`src/rtl/sipo_stream.sv`:
```
// rtl/sipo_stream.sv - word-serial to parallel frame assembler with double-buffered output
// Optional partial-frame flush on in_last is enabled by defining SIPO_FLUSH_EN.
module sipo_stream #(
  parameter int DATA_WID   = 8,
  parameter int MEMORY_WID = 4,
  parameter int ORDER      = 0,
  localparam int CNT_W     = $clog2(MEMORY_WID + 1)
) (
  input  logic                           clk,
  input  logic                           rst,
  input  logic                           in_valid,
  output logic                           in_ready,
  input  logic [DATA_WID-1:0]            in_data,
  input  logic                           in_last,
  output logic                           out_valid,
  input  logic                           out_ready,
  output logic [DATA_WID*MEMORY_WID-1:0] out_data,
  output logic [CNT_W-1:0]               out_count,
  output logic [CNT_W-1:0]               fill_level
);

  localparam logic [CNT_W-1:0] LAST_POS = CNT_W'(MEMORY_WID - 1);

  logic [DATA_WID*MEMORY_WID-1:0] asm_buf;
  logic [DATA_WID*MEMORY_WID-1:0] next_frame;
  logic [CNT_W-1:0]               lane;
  logic                           completing;
  logic                           accept;

  // A word that would finish a frame may only enter once the output register can take it.
`ifdef SIPO_FLUSH_EN
  assign completing = (fill_level == LAST_POS) || in_last;
`else
  assign completing = (fill_level == LAST_POS);
  logic unused_last;
  assign unused_last = in_last;
`endif

  assign in_ready = !completing || !out_valid || out_ready;
  assign accept   = in_valid && in_ready;
  assign lane     = (ORDER != 0) ? (LAST_POS - fill_level) : fill_level;

  always_comb begin
    next_frame = asm_buf;
    for (int k = 0; k < MEMORY_WID; k++) begin
      if (lane == CNT_W'(k)) begin
        next_frame[k*DATA_WID +: DATA_WID] = in_data;
      end
    end
  end

  always_ff @(posedge clk or posedge rst) begin
    if (rst) begin
      asm_buf    <= '0;
      fill_level <= '0;
      out_valid  <= 1'b0;
      out_data   <= '0;
      out_count  <= '0;
    end else begin
      if (out_valid && out_ready) begin
        out_valid <= 1'b0;
      end
      if (accept) begin
        if (completing) begin
          out_data   <= next_frame;
          out_count  <= fill_level + 1'b1;
          out_valid  <= 1'b1;
          fill_level <= '0;
          asm_buf    <= '0;
        end else begin
          asm_buf    <= next_frame;
          fill_level <= fill_level + 1'b1;
        end
      end
    end
  end

endmodule

```
`config.mk`:
```
export PLATFORM = asap7
export DESIGN_NAME = sipo_stream
export DESIGN_NICKNAME = d
export VERILOG_FILES = /design/src/rtl/sipo_stream.sv
export SDC_FILE = /design/constraint.sdc
export NUM_CORES = 1
export LEC_CHECK = 0
export BUFFER_PORTS_ARGS = -buffer_cell BUFx3_ASAP7_75t_R
export CORE_ASPECT_RATIO = 1.4
export CORE_MARGIN = 1.5
export CORE_UTILIZATION = 41
export CORNER = TC
export CTS_CLUSTER_SIZE = 40
export DETAILED_ROUTE_END_ITERATION = 10
export PLACE_DENSITY = 0.63
export SKIP_CTS_REPAIR_TIMING = 1
export SLEW_MARGIN = 5
export SYNTH_ARGS = -nofsm -noshare
export SYNTH_HDL_FRONTEND = slang
export SYNTH_SLANG_ARGS = --single-unit
export TNS_END_PERCENT = 10
```
`constraint.sdc`:
```
# times in ps, capacitances in fF
create_clock -name clk -period 380 [get_ports clk]
set_input_delay 76 -clock clk [delete_from_list [all_inputs] [get_ports clk]]
set_output_delay 76 -clock clk [all_outputs]
set_load 2 [all_outputs]
```
==> metrics.md <==
| Metric | Value |
|---|---|
| Outcome | `finished clean` |
| Clock power share | `0.157` |
| GRT overflow | `0` |
| Worst slew pin tran | `193 ps` |
| Most common cell in the netlist | `INVx1` |
| Post-DR wirelength/cell | `1.73 um` |
| CTS sink cnt | `63` |
| First-pass GRT wire length | `1.35 mm` |
| CTS tree | `built` |
| Switch share | `0.366` |
| Vias in the first global route | `2,635` |
| Reg2reg setup slack | `98 ps` |
| 1st-iter DRT viols | `55` |
| CP Launch Type | `register` |
| Top cell type's share of synthesized area | `0.549` |
| I/O Buffers | `51` |
| Layout fillers | `581` |
| Crit path to | `in_ready` |
| TNS Setup | `0 ps` |
| Avg Inst Size Synth | `0.157 um2` |
| Layout area overhead | `22.7%` |
| Ratio of cells with drive above 1 in the final layout | `0.327` |
| Post-Place Cell Area | `51.7 um2` |
| Synthesized flop and latch total | `63` |
| Reg2reg end | `out_data[16]` |
| WL M3 | `413 um` |
| Tmin final | `349 ps` |
| Seq pwr share | `0.405` |
| Synth unique cells | `32` |
| TritonRoute pass-1 iters | `3` |
| Final Hold Violating Endpoints | `0` |
| CP max FO | `11` |
| Clock-pin slew on the worst setup and hold paths | `21 ps` |
| Peak supply drop | `3.57 mV` |
| Endpoint class of the critical path | `output port` |
| YS warnings | `1` |
| Residual DRC | `0` |
| Final period utilization | `0.917` |
| Layout Nets | `403` |
| Primary FF master, synth | `DFFASRHQNx1` |
| Crit path from | `fill_level[0]` |
| Fmax | `2870 MHz` |
| M4 wire length | `96 um` |
| GP Congestion | `0.501` |
| Post-synthesis sequential area ratio | `0.549` |
| Post-synthesis xor/xnor area fraction | `0.00402` |
| Die span in y | `15.2 um` |
| Pint | `573 uW` |
| Crit Path Category | `reg2out` |
| Overall Global Routing Usage | `0.0602` |
| RSZ-0062 raised after global routing | `false` |
| Worst skew pair latency | `61 ps` |
| Compound-Gate Fraction of Synth Area | `0.190` |
| CTS Root Buffer Type | `BUFx4` |
| Final instance area | `53.4 um2` |
| Detail Placement HPWL | `588 um` |
| Worst endpoint required time | `304 ps` |
| DRT antenna net count | `0` |
| Max cap viols | `0` |
| Post-synthesis adder-cell area fraction | `0` |
| Wl on M2 | `294 um` |
| Die Wd | `11.7 um` |
| Top cells by count, synth | `INVx1 (70), DFFASRHQNx1 (63), AOI21x1 (26), AND4x1 (18), AO22x2 (16)` |
| Logic gate share of total power | `0.437` |
| Crit path DAT | `273 ps` |
| Row cnt | `44` |
| Pin count of the biggest net entering global routing | `64` |
| Cts bufs inserted | `9` |
| Htree depth | `3` |
| Mapped Cells | `278` |
| Final setup viols | `0` |
| Yosys top cell by area | `DFFASRHQNx1` |
| Min-delay worst type | `in2reg` |
| Pwr Density | `16,900 nW/um2` |
| Vias per cell | `5.90` |
| Simple-Gate Fraction of Synth Area | `0.135` |
| Via count | `2,849` |
| Longest Clk Path Bufs | `2` |
| Fin. max-slew vios | `0` |
| Sw Pwr | `331 uW` |
| Max transition margin | `0.396` |
| Antenna cells | `0` |
| Core area | `103 um2` |
| Hold Slack | `36.0 ps` |
| Largest family of logic cells by synthesized area | `compound AO/OA/AOI/OAI gates` |
| Leak pwr | `0.0337 uW` |
| Path depth of the worst reg2reg path | `4` |
| Asr flop ratio synth | `1.00` |
| Io pins | `53` |
| Initial Utilization | `0.421` |
| Clock skew | `3.51 ps` |
| Synth Cell Area | `43.5 um2` |
| Final wirelength | `836 um` |
| Origin of the critical flop-to-flop path | `fill_level[0]` |
| Die area | `178 um2` |
| Synth area leaders | `DFFASRHQNx1 (55%), INVx1 (7.0%), AOI21x1 (7.0%), AO22x2 (5.4%), AND4x1 (4.2%)` |
[cell type report]
class	count	area (um2)	share of cell area
inverters	74	3.34	0.0626
clock buffers	14	1.55	0.0290
repair buffers	55	4.81	0.0902
well taps	88	2.57	0.0481
flip-flops and latches	63	23.9	0.448
multi-input cells	124	14.3	0.268
clock inverters	2	0.146	0.00273
tie cells	63	2.76	0.0516
[flip-flops by register name (all words and copies together), names as in the netlist]
signal / count
out_data: 32
asm_buf: 24
fill_level: 3
out_count: 3
out_valid: 1
[stage by stage]
| stage | power [uW] | cells | utilization | worst slack [ps] |
|---|---|---|---|---|
| 2_1_floorplan | 670 | 340 | - | 138 |
| 3_3_place_gp | 767 | 467 | 0.500 | 78.1 |
| 3_5_place_dp | 773 | 467 | 0.500 | 75.5 |
| 4_1_cts | 913 | 483 | 0.517 | 28.8 |
| 5_1_grt | 943 | 483 | 0.517 | 20.7 |
| 6_report | 904 | 483 | 0.517 | 31.4 |
[kinds of logic (layout without fill, tap and decap cells)]
| group | count (synthesis) | after routing |
|---|---|---|
| buf+inv | 90 | 145 |
| compound gates | 67 | 67 |
| other cells | 1 | 63 |
| flops | 63 | 63 |
| simple gates | 56 | 56 |
| xor+xnor | 1 | 1 |
[critical path: stages (launching register included)]
cell and delay, ps:
DFFASRHQNx1 103, OR4x1 75, BUFx3 32
[worst min path at each step]
stage	startpoint	to	depth (start not counted)
2_1_floorplan	out_data[16]	out_data[16]	1
3_3_place_gp	out_data[17]	out_data[17]	1
3_5_place_dp	out_data[17]	out_data[17]	1
6_report	in_data[4]	asm_buf[12]	2
4_1_cts	in_data[4]	asm_buf[12]	2
5_1_grt	in_data[1]	asm_buf[9]	2
[placed cells by master, fill, tap and decap left out]
cell,n
AND5x2,1
AO22x2,16
AO21x1,1
OR4x1,1
DFFASRHQNx1,63
INVx1,69
INVx4,1
OR3x1,10
INVx3,2
OR5x1,1
NAND3x2,1
BUFx2,3
AND3x2,1
OR2x2,2
INVx2,4
TIEHIx1,63
NAND2x2,2
OR2x6,1
OA21x2,1
BUFx3,55
NOR2x2,1
NOR2x1,3
BUFx4,9
OA211x2,8
XNOR2x1,1
AND2x2,12
AND3x1,2
AND4x1,18
AO21x2,7
BUFx10,2
AO22x1,8
AOI21x1,26
[power groups by stage]
| stage | sequential (uW) | clock, uW | combinational, uW |
|---|---|---|---|
| after CTS | 367 | 145 | 401 |
| after detailed placement | 373 | 0 | 400 |
| final | 367 | 142 | 395 |
| after floorplan | 357 | 0 | 313 |
| after global routing | 373 | 150 | 420 |
| after global placement | 371 | 0 | 396 |
[per-layer routing]
| metal | up-vias | global-route usage | share of wire |
|---|---|---|---|
| M7 | - | 0 | 0 |
| M6 | 0 | 0 | 0 |
| M5 | 0 | 0.0227 | 0.038 |
| M4 | 39 | 0.0255 | 0.11 |
| M3 | 181 | 0.118 | 0.49 |
| M2 | 1568 | 0.129 | 0.35 |
| M1 | 1061 | - | - |
(Power assumes the default switching activity.)
